File: src/rtl/apb_ctrl_pkg.sv
// Shared types and default widths for the APB master controller.
package apb_ctrl_pkg;

   localparam int APB_ADDR_W = 8;
   localparam int APB_DATA_W = 32;

   typedef enum logic [1:0] {
      IDLE   = 2'd0,
      SETUP  = 2'd1,
      ACCESS = 2'd2
   } apb_state_t;

   typedef struct packed {
      logic                  write;
      logic [APB_ADDR_W-1:0] addr;
      logic [APB_DATA_W-1:0] wdata;
   } apb_req_t;

endpackage

File: src/rtl/apb_rr_arb2.sv
// Two-way round-robin arbiter: on contention the requester that did not win last time is granted.
module apb_rr_arb2 (
   input  logic [1:0] valid_i,
   input  logic       last_grant_i,
   output logic [1:0] grant_o
);

   // one-hot grant from the current valids and the previous winner
   always_comb begin
      grant_o = 2'b00;
      case (valid_i)
         2'b01:   grant_o = 2'b01;
         2'b10:   grant_o = 2'b10;
         2'b11:   grant_o = last_grant_i ? 2'b01 : 2'b10;
         default: grant_o = 2'b00;
      endcase
   end

endmodule

File: src/rtl/apb_master_ctrl.sv
// APB3 master sequencing transfers for two round-robin requesters.
// Define APB_TIMEOUT_EN to abort ACCESS phases that exceed TIMEOUT_CYCLES wait cycles.
module apb_master_ctrl
   import apb_ctrl_pkg::*;
#(
   parameter int ADDR_W         = APB_ADDR_W,
   parameter int DATA_W         = APB_DATA_W,
   parameter int TIMEOUT_CYCLES = 16
) (
   input  logic              clk,
   input  logic              rst,
   input  logic              req0_valid,
   output logic              req0_ready,
   input  logic              req0_write,
   input  logic [ADDR_W-1:0] req0_addr,
   input  logic [DATA_W-1:0] req0_wdata,
   input  logic              req1_valid,
   output logic              req1_ready,
   input  logic              req1_write,
   input  logic [ADDR_W-1:0] req1_addr,
   input  logic [DATA_W-1:0] req1_wdata,
   output logic              rsp_valid,
   output logic              rsp_id,
   output logic [DATA_W-1:0] rsp_rdata,
   output logic              rsp_err,
   output logic              pclk,
   output logic [ADDR_W-1:0] paddr,
   output logic              psel,
   output logic              penable,
   output logic              pwrite,
   output logic [DATA_W-1:0] pwdata,
   input  logic [DATA_W-1:0] prdata,
   input  logic              pready
);

   apb_state_t        state_q, state_d;
   logic [ADDR_W-1:0] paddr_q, paddr_d;
   logic              pwrite_q, pwrite_d;
   logic [DATA_W-1:0] pwdata_q, pwdata_d;
   logic              id_q, id_d;
   logic              last_grant_q, last_grant_d;
   logic              rsp_valid_q, rsp_valid_d;
   logic              rsp_id_q, rsp_id_d;
   logic [DATA_W-1:0] rsp_rdata_q, rsp_rdata_d;
   logic [1:0]        grant_s;
   logic              timeout_s;

   apb_rr_arb2 u_arb (
      .valid_i      ({req1_valid, req0_valid}),
      .last_grant_i (last_grant_q),
      .grant_o      (grant_s)
   );

   assign req0_ready = (state_q == IDLE) & req0_valid & grant_s[0];
   assign req1_ready = (state_q == IDLE) & req1_valid & grant_s[1];

   // next-state, request capture and completion
   always_comb begin
      state_d      = state_q;
      paddr_d      = paddr_q;
      pwrite_d     = pwrite_q;
      pwdata_d     = pwdata_q;
      id_d         = id_q;
      last_grant_d = last_grant_q;
      rsp_valid_d  = 1'b0;
      rsp_id_d     = rsp_id_q;
      rsp_rdata_d  = rsp_rdata_q;
      case (state_q)
         IDLE: begin
            if (req0_ready || req1_ready) begin
               state_d      = SETUP;
               id_d         = req1_ready;
               last_grant_d = req1_ready;
               paddr_d      = req1_ready ? req1_addr  : req0_addr;
               pwrite_d     = req1_ready ? req1_write : req0_write;
               pwdata_d     = req1_ready ? req1_wdata : req0_wdata;
            end else begin
               state_d = IDLE;
            end
         end
         SETUP: state_d = ACCESS;
         ACCESS: begin
            if (pready) begin
               state_d     = IDLE;
               rsp_valid_d = 1'b1;
               rsp_id_d    = id_q;
               rsp_rdata_d = pwrite_q ? {DATA_W{1'b0}} : prdata;
            end else if (timeout_s) begin
               state_d     = IDLE;
               rsp_valid_d = 1'b1;
               rsp_id_d    = id_q;
               rsp_rdata_d = {DATA_W{1'b0}};
            end else begin
               state_d = ACCESS;
            end
         end
         default: state_d = IDLE;
      endcase
   end

   // state and datapath registers
   always_ff @(posedge clk) begin
      if (rst) begin
         state_q      <= IDLE;
         paddr_q      <= {ADDR_W{1'b0}};
         pwrite_q     <= 1'b0;
         pwdata_q     <= {DATA_W{1'b0}};
         id_q         <= 1'b0;
         last_grant_q <= 1'b1;
         rsp_valid_q  <= 1'b0;
         rsp_id_q     <= 1'b0;
         rsp_rdata_q  <= {DATA_W{1'b0}};
      end else begin
         state_q      <= state_d;
         paddr_q      <= paddr_d;
         pwrite_q     <= pwrite_d;
         pwdata_q     <= pwdata_d;
         id_q         <= id_d;
         last_grant_q <= last_grant_d;
         rsp_valid_q  <= rsp_valid_d;
         rsp_id_q     <= rsp_id_d;
         rsp_rdata_q  <= rsp_rdata_d;
      end
   end

`ifdef APB_TIMEOUT_EN
   localparam int CNT_W = $clog2(TIMEOUT_CYCLES + 1);
   logic [CNT_W-1:0] wait_q, wait_d;
   logic             rsp_err_q, rsp_err_d;

   // the limit cycle itself still accepts pready as success
   assign timeout_s = (state_q == ACCESS) & ~pready & (wait_q == CNT_W'(TIMEOUT_CYCLES - 1));

   // ACCESS wait counter and error flag next-state
   always_comb begin
      wait_d    = wait_q;
      rsp_err_d = rsp_err_q;
      if (state_q == SETUP) begin
         wait_d = {CNT_W{1'b0}};
      end else if (state_q == ACCESS) begin
         wait_d = wait_q + CNT_W'(1);
      end else begin
         wait_d = wait_q;
      end
      if ((state_q == ACCESS) && pready) begin
         rsp_err_d = 1'b0;
      end else if (timeout_s) begin
         rsp_err_d = 1'b1;
      end else begin
         rsp_err_d = rsp_err_q;
      end
   end

   // timeout registers
   always_ff @(posedge clk) begin
      if (rst) begin
         wait_q    <= {CNT_W{1'b0}};
         rsp_err_q <= 1'b0;
      end else begin
         wait_q    <= wait_d;
         rsp_err_q <= rsp_err_d;
      end
   end

   assign rsp_err = rsp_err_q;
`else
   logic [31:0] unused_timeout_s;
   assign unused_timeout_s = 32'(TIMEOUT_CYCLES);
   assign timeout_s        = 1'b0;
   assign rsp_err          = 1'b0;
`endif

   assign pclk      = clk;
   assign psel      = (state_q == SETUP) || (state_q == ACCESS);
   assign penable   = (state_q == ACCESS);
   assign paddr     = paddr_q;
   assign pwrite    = pwrite_q;
   assign pwdata    = pwdata_q;
   assign rsp_valid = rsp_valid_q;
   assign rsp_id    = rsp_id_q;
   assign rsp_rdata = rsp_rdata_q;

endmodule
File: config.mk
export PLATFORM = ihp-sg13g2
export DESIGN_NAME = apb_master_ctrl
export DESIGN_NICKNAME = d
export VERILOG_FILES = /design/src/rtl/apb_ctrl_pkg.sv /design/src/rtl/apb_rr_arb2.sv /design/src/rtl/apb_master_ctrl.sv
export SDC_FILE = /design/constraint.sdc
export NUM_CORES = 1
export LEC_CHECK = 0
export BUFFER_PORTS_ARGS = -buffer_cell sg13g2_buf_2
export CAP_MARGIN = 20
export CORE_UTILIZATION = 47
export CTS_CLUSTER_DIAMETER = 30
export DETAILED_ROUTE_END_ITERATION = 8
export GPL_TIMING_DRIVEN = 0
export PLACE_DENSITY = 0.82
export SYNTH_ARGS = -nofsm -noshare
export SYNTH_HDL_FRONTEND = slang
export SYNTH_SLANG_ARGS = --single-unit
File: constraint.sdc
create_clock -name clk -period 1.2 [get_ports clk]
set_clock_uncertainty 0.05 [all_clocks]
set_input_delay 0.12 -clock clk [delete_from_list [all_inputs] [get_ports clk]]
set_output_delay 0.12 -clock clk [all_outputs]
set_load 0.01 [all_outputs]
== After elaboration in Yosys (flattened, before gate mapping) ==
Cells that the tools add are included.
Widths: inputs -> output; s select.

* Output and inout bits: 81
* Bits in registers: 79

* Bitwise logic cells: 5
* Reduce and logical (&&, ||, !) cells: 6
* Mux-type cells: 12
* Equality and inequality tests: 5

{| class="wikitable"
|+ Operators with widths
! operator !! count
|-
| $mux 32 || 3
|-
| $pmux 2 s3 || 2
|-
| $mux 8 || 1
|-
| $eq 2x2->1 const B || 3
|-
| $and 1x1->1 || 4
|-
| $eq 2x1->1 const B || 2
|-
| $mux 1 || 4
|-
| $mux 2 || 2
|-
| $reduce_and 2->1 || 2
|-
| $logic_not 2->1 || 1
|-
| $logic_or 1x1->1 || 2
|-
| $reduce_or 2->1 || 1
|-
| $not 1->1 || 1
|}

== Depth between registers and ports, before layout ==
Gate-level depths: netlist (run 1).

* Word-level depth: 6
* Mapped depth: 7
* Gate-level depth less buffers: 5

== Hierarchy ==
Synthesis (run 1) repeated with hierarchy kept, for this count alone.

* Cells, all modules: 458
* Area total of the unflattened synthesis: 7,613.2 µm²

{| class="wikitable"
|+ Modules (own cells, without submodules)
! module !! area each (µm²) !! cells each !! times used
|-
| apb_master_ctrl || 7,580.5 || 454 || 1
|-
| apb_rr_arb2 || 32.7 || 4 || 1
|}

==> out/qor.yml, run 1 <==
outcome:
  run_status: "complete, but fails checks"
  violations: "max-fanout violations, negative setup slack"
final_layout:
  nNetsFinal: 960
  insertedDiodeCount: 0
  final_cell_area_um2: 12470
  fin_util_pct: 93.54
  fillers: 254
  drive_gt1_share_pct: 34.76
  area_growth_pct: 90.76
routing:
  wl_metal3_um: 11150
  wl_per_cell_um: 36.28
  dr.first_iter.drc_count: 673
  postRouteAntennaNets: 0
  vias: 5302
  remaining_drc_errors: 0
  highest_layer: "Metal5"
  metal2Wirelength_um: 15240
  routed_wl_um: 30470
  dr.pass1.iters: 5
  via_per_inst: 6.312
  metal4WireLength_um: 3963
global_route:
  grt_max_degree: 17
  grt_pass1_vias: 4801
  grtUsageTotal_pct: 14.85
  grt_overflow_total: 0
  antenna_found_initial: 0
  grt_pass1_wl_um: 37880
sta:
  relSlewSlack_pct: 91.93
  setup_viol: 46
  post-route-min-period_ns: 1.314
  setup_ws_ns: -0.1136
  fmax_ghz: 0.7613
  tightest_slew_ns: 0.2023
  drv_fanout: 1
  slew_viol_final: 0
  rsz0062_at_grt: "yes"
  finalCritPeriodShare_pct: 109.5
  hold_violations: 0
critical_path:
  critPathKind: "register to register"
  path_depth: 9
  worst-path-buf-inv: 5
  cp.required_ns: 1.42
  ff2ff_path_depth: 9
  r2r_end: "pwdata[22]"
  r2r_slack_ns: -0.11
  path_delay_family: "buffers and inverters"
  critPathLaunch: "state_q[0]"
  cp_slowest_cell: "dfrbpq_2"
  path_max_fanout: 8
  reg2reg_from: "state_q[0]"
  start_kind: "register"
  setup.worst_path.end_class: "register"
  max_stage_delay_ns: 0.21
  crit_end: "pwdata[22]"
  worstPathArrival_ns: 1.53
  crit_chain: "nor2_2 > buf_2 > o21ai_1 > buf_2 > buf_8 > buf_8 > buf_16 > a21oi_1 > a221oi_1"
placement:
  place_area_um2: 9105
  hpwl_um: 14710
  gp_congestion: 0.6072
  portBuffers: 198
synthesis:
  ys_warn_count: 1
  ys_types: 21
  synth_area_um2: 6539
  synth_cells: 367
  syn_avg_cell_area_um2: 17.82
  synthTopCellsByArea: "dfrbpq_1 (59%), a221oi_1 (9.1%), a21oi_1 (6.4%), inv_1 (6.2%), a22oi_1 (5.3%)"
  synth_area_leader_cell: "dfrbpq_1"
  yosys_register_bits: 79
  synth_seq_area_share_pct: 59.20
  yosysTopAreaCellShare_pct: 59.20
worst_hold_path:
  worstHoldPathType: "input pin to register"
  hold_start: "req0_valid"
die:
  chipHeight_um: 153.0
  fp.dieArea_um2: 23400
  die_x_um: 153.0
  start_util_pct: 49.03
  nWellTaps: 0
  num_io_pins: 200
  core-area_um2: 13340
  placementRows: 30
power_and_ir_drop:
  cellPowerDensity_nw_per_um2: 593.7
  irDropWorstVdd_uv: 7658
  p_leak_nw: 226.1
  power_mw: 7.405
clock_network:
  clk_pin_slew_ns: 0.04
  tritoncts: "done"
  clk_latency_ns: 0.41
job:
  drv_cap: 0
cell usage after synthesis, drive strengths merged:
library cell and instances:
dfrbpq 79, buf 31, a21oi 46, a221oi 41
nand3b 2, inv 75, nor2 3, nand2 45
nor3 1, tielo 1, tiehi 1, nand3 3
a22oi 32, nand2b 3, nor2b 3, o21ai 1
how the worst min path moves through the flow:
stage                 end  cells after the start
2_1_floorplan        pclk                      1
5_1_grt        pwdata[15]                      4
3_3_place_gp         pclk                      2
6_report       pwdata[15]                      4
3_5_place_dp         pclk                      2
4_1_cts        pwdata[15]                      4
area by class of cell:
class                           instances  area, µm²  area share [%]
Clock inverter                          1      5.443         0.04364
Multi-Input combinational cell        180       1911           15.32
Buffer                                 28      462.7           3.709
Tie cell                               80      580.6           4.655
Clock buffer                           21      444.5           3.564
Sequential cell                        79       3874           31.05
Inverter                               75      413.7           3.316
Timing Repair Buffer                  376       4783           38.34
sequential cells by signal, indices dropped and copies added, names as in the netlist:
signal        flops
id_q              1
last_grant_q      1
paddr             8
pwdata           32
pwrite            1
rsp_id            1
rsp_rdata        32
rsp_valid         1
state_q           2
where the power goes:
group | internal [mW] | total [mW] | switching, mW
clock network | 1.12 | 1.90 | 0.774
logic | 0.851 | 1.58 | 0.728
registers | 3.83 | 3.93 | 0.0984
per-layer routing:
| layer | vias up | global-route usage, % |
|---|---|---|
| Metal1 | 2195 | - |
| Metal2 | 2548 | 40.19 |
| Metal3 | 541 | 19.42 |
| Metal4 | 18 | 2.709 |
| Metal5 | - | 0 |
logic make-up (layout without fill, tap and decap cells):
kind of cell / after synthesis / after routing / synth area share (%)
DFF: 79 / 79 / 59.20
buffers and inverters: 106 / 501 / 12.32
AOI/OAI and AO/OA: 120 / 120 / 20.93
and+or+nand+nor: 60 / 60 / 7.327
other: 2 / 80 / 0.2220
stage by stage:
stage	hold WS (ns)	setup WS [ns]	cells	setup TNS [ns]
detailed placement	0.1875	-0.2115	671	-8.811
global route	0.1283	-0.1668	840	-5.708
global placement	0.1875	0.08044	643	0
finish	0.1487	-0.1136	840	-2.279
CTS	0.06295	-0.05261	825	-0.5654
floorplan	0.1381	0.2170	445	0
worst min-delay path, cell delays in order:
cell and delay, ns:
buf_2 0.08, o21ai_1 0.15, buf_1 0.12, a221oi_1 0.09
layout by cell type (no fill, tap or decap), types with 32 or more instances in the layout:
cell type      instances
dlygate4sd3_1        118
a221oi_1              41
inv_1                 75
nand2_1               44
buf_8                 41
a21oi_1               36
buf_1                 33
buf_2                214
a22oi_1               32
dfrbpq_1              77
tiehi                 79
what timing repair did:
item                                   4_1_cts  5_1_grt
setup endpoints to repair                   66       68
endpoints found under the hold margin       78        0
gates resized for setup                     42       81
hold buffers                               120        0
pin swaps                                    4       37
setup buffers                               13       21
No activity file was read; power rests on OpenSTA's default activity.
==> run 2, diff against run 1 <==
--- a/config.mk
+++ b/config.mk
@@ -12,6 +12,7 @@
 export DETAILED_ROUTE_END_ITERATION = 8
 export GPL_TIMING_DRIVEN = 0
 export PLACE_DENSITY = 0.82
+export REMOVE_ABC_BUFFERS = 1
 export SYNTH_ARGS = -nofsm -noshare
 export SYNTH_HDL_FRONTEND = slang
 export SYNTH_SLANG_ARGS = --single-unit
==> out/qor.yml, run 2 (same netlist as run 1, synthesis figures left out) <==
outcome:
  run_status: "complete, but fails checks"
  violations: "max-fanout violations, negative setup slack"
routing:
  wl_per_cell_um: 33.76
  vias: 4942
  postRouteAntennaNets: 0
  remaining_drc_errors: 0
  dr.pass1.iters: 5
  routed_wl_um: 27580
  via_per_inst: 6.049
  dr.first_iter.drc_count: 509
sta:
  rsz0062_at_grt: "yes"
  hold_violations: 0
  finalCritPeriodShare_pct: 109.7
  setup_ws_ns: -0.1163
  whs_ns: 0.04023
  slew_viol_final: 0
  setup_tns_ns: -0.7418
  relSlewSlack_pct: 91.39
  fmax_ghz: 0.7597
  drv_fanout: 1
  tightest_slew_ns: 0.2160
  post-route-min-period_ns: 1.316
  setup_viol: 19
global_route:
  grt_pass1_wl_um: 37220
  grtUsageTotal_pct: 14.57
  grt_pass1_vias: 4773
  antenna_found_initial: 0
  grt_overflow_total: 0
  grt_max_degree: 17
final_layout:
  layout_commonest_cell: "buf_2"
  nNetsFinal: 937
  insertedDiodeCount: 0
  layout.area.seq_um2: 3876
  fin_util_pct: 88.71
  area_growth_pct: 80.91
  drive_gt1_share_pct: 33.41
  layout_common_cells: "buf_2 (211), dlygate4sd3_1 (116), tiehi (79)"
  fillers: 346
  multi_input_area_um2: 1894
worst_hold_path:
  worstHoldPathType: "input pin to register"
  hold_depth: 4
  holdPathEnd: "id_q"
  hold_start: "req0_valid"
critical_path:
  cp.required_ns: 1.32
  setup.worst_path.end_class: "register"
  start_kind: "register"
  path_max_fanout: 5
  ff2ff_path_depth: 10
  cp_slowest_cell: "dfrbpq_2"
  r2r_end: "paddr[7]"
  critPathKind: "register to register"
  crit_chain: "nor2_2 > nand3_1 > buf_2 > buf_8 > inv_8 > buf_16 > buf_16 > buf_2 > a21oi_1 > a221oi_1"
  max_stage_delay_ns: 0.20
  r2r_slack_ns: -0.12
  reg2reg_from: "state_q[0]"
  worstPathArrival_ns: 1.44
placement:
  hpwl_um: 14570
  portBuffers: 198
  place_ws_ns: -0.6740
  gp_congestion: 0.6073
clock_network:
  root_buffer: "buf_4"
  h-tree-depth: 4
  clk_latency_ns: 0.33
  clk_pin_slew_ns: 0.03
  cts_buffer_depth: 2
  tritoncts: "done"
  numCtsBuffers: 17
job:
  drv_cap: 0
die:
  placementRows: 30
  start_util_pct: 49.03
  chipHeight_um: 153.0
  core-area_um2: 13340
  num_io_pins: 200
  die_x_um: 153.0
  nWellTaps: 0
  fp.dieArea_um2: 23400
power_and_ir_drop:
  power_mw: 7.101
  p_leak_nw: 237.3
  irDropWorstVdd_uv: 14070
  cellPowerDensity_nw_per_um2: 600.2
[run 2: what timing repair did]
item,4_1_cts,5_1_grt
hold endpoints to repair,76,0
pin swaps,3,22
gates resized for setup,39,61
setup buffers,12,15
hold buffers,116,0
endpoints found under the setup margin,56,64
[run 2: final cells by class]
class                   instances  area share, %
inverters                      75          3.558
clock buffers                  19          3.451
multi-input cells             180          16.01
tie cells                      80          4.908
repair buffers                384          39.31
flip-flops and latches         79          32.76
[run 2: power by group]
part	switching, mW	internal (mW)	total (mW)
registers	0.0921	3.83	3.92
clock network	0.740	1.03	1.77
logic	0.670	0.737	1.41
[run 2: metrics by stage]
step / std cells / cell area [µm²]
floorplan: 414 / 6713
global placement: 612 / 8510
detailed placement: 659 / 8851
CTS: 804 / 11410
global route: 817 / 11830
finish: 817 / 11830
[run 2: how the worst max path moves through the flow]
stage          startpoint          to  cells after the start
2_1_floorplan  req1_valid    paddr[0]                      2
3_3_place_gp   req1_valid  pwdata[22]                      3
3_5_place_dp   state_q[1]   pwdata[5]                     10
4_1_cts        state_q[1]  req1_ready                      8
5_1_grt        state_q[1]   pwdata[4]                      9
6_report       state_q[0]    paddr[7]                     10
[run 2: critical path, delay by kind of cell, from the launching register on]
| kind | cells | cell delay, ns |
|---|---|---|
| AOI/OAI and AO/OA | 2 | 0.29 |
| and+or+nand+nor | 2 | 0.16 |
| buffers and inverters | 6 | 0.46 |
| DFF | 1 | 0.20 |
[run 2: routing by layer]
layer   track usage, %  up-vias  routed length, µm
Metal5          0.2263        -                294
Metal1               -     2147                  -
Metal2           37.22     2320              12980
Metal3           20.89      447              10950
Metal4           2.144       28               3355
==> run 3, diff against run 2 <==
--- a/config.mk
+++ b/config.mk
@@ -13,6 +13,7 @@
 export GPL_TIMING_DRIVEN = 0
 export PLACE_DENSITY = 0.82
 export REMOVE_ABC_BUFFERS = 1
+export SETUP_SLACK_MARGIN = 0.4
 export SYNTH_ARGS = -nofsm -noshare
 export SYNTH_HDL_FRONTEND = slang
 export SYNTH_SLANG_ARGS = --single-unit
==> constraint.sdc (replaced) <==
create_clock -name clk -period 1.2 [get_ports clk]
set_clock_uncertainty 0.05 [all_clocks]
set_input_delay 0.12 -clock clk [delete_from_list [all_inputs] [get_ports clk]]
set_output_delay 0.12 -clock clk [all_outputs]
set_load 0.1 [all_outputs]
==> out/qor.yml, run 3 <==
clock_network:
  hold_buffers: 104
  numCtsBuffers: 17
  post-cts-setup-buffers: 52
  cts_buffer_depth: 2
  root_buffer: "buf_4"
  h-tree-depth: 4
  cts_resized: 425
synthesis:
  synth_area_um2: 6539
  yosysMostFrequentCell: "dfrbpq_1"
  synth_area_leader_cell: "dfrbpq_1"
  yosys_register_bits: 79
  syn_avg_cell_area_um2: 17.82
  yosysTopAreaCellShare_pct: 59.20
  synth_common_cells: "dfrbpq_1 (79), inv_1 (74), a21oi_1 (46)"
  synth_flop_cell: "dfrbpq_1"
  ys_types: 21
  synthTopCellsByArea: "dfrbpq_1 (59%), a221oi_1 (9.1%), a21oi_1 (6.4%), inv_1 (6.2%), a22oi_1 (5.3%)"
  ys_warn_count: 1
  synth_cells: 367
  synth_seq_area_share_pct: 59.20
placement:
  portBuffers: 198
  hpwl_um: 14570
  place_area_um2: 8851
  gp_congestion: 0.6073
die:
  chipHeight_um: 153.0
  num_io_pins: 200
  start_util_pct: 49.03
  die_x_um: 153.0
  placementRows: 30
outcome:
  run_status: "aborted with a tool error"
  stop_stage: "4_1_cts"
  stop_error: "[ERROR DPL-0038] Utilization greater than 100%, impossible to legalize"
[run 3: through the flow]
stage / utilization (%) / instances / TNS [ns] / setup slack, ns
2_1_floorplan: - / 414 / -62.07 / -1.312
3_3_place_gp: 63.81 / 612 / -110.78 / -2.236
3_5_place_dp: 66.37 / 659 / -29.63 / -0.6740
[run 3: kinds of logic after synthesis]
logic type	synth area share, %
compound gates	20.93
buf+inv	12.32
flops	59.20
simple gates	7.327
other cells	0.2220
==> run 4, diff against run 3 <==
--- a/config.mk
+++ b/config.mk
@@ -7,13 +7,11 @@
 export LEC_CHECK = 0
 export BUFFER_PORTS_ARGS = -buffer_cell sg13g2_buf_2
 export CAP_MARGIN = 20
-export CORE_UTILIZATION = 47
-export CTS_CLUSTER_DIAMETER = 30
+export CORE_UTILIZATION = 40
 export DETAILED_ROUTE_END_ITERATION = 8
 export GPL_TIMING_DRIVEN = 0
-export PLACE_DENSITY = 0.82
+export PLACE_DENSITY_LB_ADDON = 0.15
 export REMOVE_ABC_BUFFERS = 1
-export SETUP_SLACK_MARGIN = 0.4
 export SYNTH_ARGS = -nofsm -noshare
 export SYNTH_HDL_FRONTEND = slang
 export SYNTH_SLANG_ARGS = --single-unit
==> out/qor.yml, run 4 (same netlist as run 1, synthesis figures left out) <==
die:
  placementRows: 33
  fp.dieArea_um2: 26520
  core-area_um2: 15870
  num_io_pins: 200
  chipHeight_um: 162.9
  die_x_um: 162.9
  nWellTaps: 0
  start_util_pct: 41.21
routing:
  wl_per_cell_um: 25.25
  postRouteAntennaNets: 0
  vias: 3397
  routed_wl_um: 17370
  remaining_drc_errors: 0
  via_per_inst: 4.938
  dr.pass1.iters: 4
  dr.first_iter.drc_count: 178
placement:
  dpl.cell_count: 659
  gp_congestion: 0.5654
  portBuffers: 198
  hpwl_um: 14020
  place_ws_ns: -0.7085
  place_area_um2: 8851
global_route:
  grtUsagemetal2_pct: 21.24
  grt_max_degree: 17
  grt_overflow_total: 0
  grt_pass1_vias: 3622
  top_usage_layer: "Metal2"
  grt_pass1_wl_um: 25620
  use_metal3_pct: 14.47
  grtUsageTotal_pct: 8.754
  metal4_usage_pct: 0
  antenna_found_initial: 0
sta:
  setup_viol: 0
  setup_ws_ns: 0.008434
  slew_viol_final: 0
  setup_tns_ns: 0
  tightest_slew_ns: 0.2289
  rsz0062_at_grt: "yes"
  hold_violations: 0
  drv_fanout: 1
  finalCritPeriodShare_pct: 99.30
  relSlewSlack_pct: 90.87
  fmax_ghz: 0.8392
  whs_ns: 0.02264
  post-route-min-period_ns: 1.192
worst_hold_path:
  worstHoldPathType: "input pin to register"
critical_path:
  path_max_fanout: 7
  path_depth: 10
  max_stage_delay_ns: 0.19
  r2r_end: "paddr[4]"
  cp_slowest_cell: "dfrbpq_2"
  crit_chain: "nor2_2 > nand3_1 > buf_2 > buf_8 > inv_8 > buf_16 > buf_16 > buf_8 > a21oi_2 > a221oi_1"
  reg2reg_from: "state_q[0]"
  cp.required_ns: 1.23
  ff2ff_path_depth: 10
  setup.worst_path.end_class: "register"
  worstPathArrival_ns: 1.22
  critPathKind: "register to register"
  critPathLaunch: "state_q[0]"
  path_delay_family: "buffers and inverters"
  crit_end: "paddr[4]"
  r2r_slack_ns: 0.008
  start_kind: "register"
  worst-path-buf-inv: 6
outcome:
  violations: "max-fanout violations"
  run_status: "complete, but fails checks"
final_layout:
  fin_util_pct: 61.92
  nNetsFinal: 808
  layout_common_cells: "buf_2 (210), tiehi (79), dfrbpq_1 (77)"
  final_cells: 688
  insertedDiodeCount: 0
  area_growth_pct: 50.25
  drive_gt1_share_pct: 39.39
  final_cell_area_um2: 9825
  layout_commonest_cell: "buf_2"
power_and_ir_drop:
  swShare_pct: 27.68
  irDropWorstVdd_uv: 9301
  cellPowerDensity_nw_per_um2: 762.8
  switching_power_mw: 2.074
  p_leak_nw: 439.5
  p_comb_share_pct: 22.8
  power_mw: 7.494
  p_seq_share_pct: 52.1
  clkPwrFrac_pct: 25.1
  p_int_mw: 5.419
clock_network:
  clk_latency_ns: 0.22
  tritoncts: "done"
  root_buffer: "buf_4"
  cts_buffer_depth: 2
  numCtsBuffers: 17
  clk_pin_slew_ns: 0.03
  h-tree-depth: 4
job:
  drv_cap: 0
[run 4: power by group through the flow]
stage	Clock (mW)	Sequential [mW]	Combinational [mW]
final	1.88	3.90	1.71
after floorplan	0	4.61	0.446
after global routing	2.05	3.92	1.81
after CTS	1.93	3.90	1.63
after global placement	0.138	3.93	1.56
after detailed placement	0.138	3.94	1.53
[run 4: layout make-up]
cell class              instances  area, µm²
fillers                       872       6042
flip-flops and latches         79       3874
repair buffers                255       2604
multi-input cells             180       1923
tie cells                      80      580.6
clock buffers                  19      422.8
inverters                      75      420.9
[run 4: worst min path at each step]
stage,start,to,slack [ns],depth (start not counted)
floorplan,clk,pclk,0.07,0
global placement,pwdata[22],pwdata[22],0.24,2
detailed placement,pwdata[30],pwdata[30],0.24,2
CTS,req0_wdata[27],pwdata[27],0.006,3
global route,prdata[22],rsp_rdata[22],0.002,3
finish,req0_addr[0],paddr[0],0.02,3
[run 4: what timing repair did]
| item | in CTS | in global routing |
|---|---|---|
| setup endpoints to repair | 48 | 73 |
| pin swaps | 3 | 24 |
| setup buffers | 10 | 5 |
| endpoints found under the hold margin | 0 | 1 |
| hold buffers | 0 | 1 |
| resized for setup | 46 | 44 |
[run 4: per-layer routing]
metal,share of wire (%),up-vias,wire [µm]
Metal4,0.62,0,107
Metal5,0,-,0
Metal1,-,1883,-
Metal2,53,1492,9153
Metal3,47,22,8113
[run 4: worst register-to-register path: stages (launching register included)]
cell      delay [ns]
dfrbpq_2        0.19
nor2_2          0.07
nand3_1         0.11
buf_2           0.11
buf_8           0.08
inv_8           0.03
buf_16          0.07
buf_16          0.06
buf_8           0.08
a21oi_2         0.06
a221oi_1        0.15
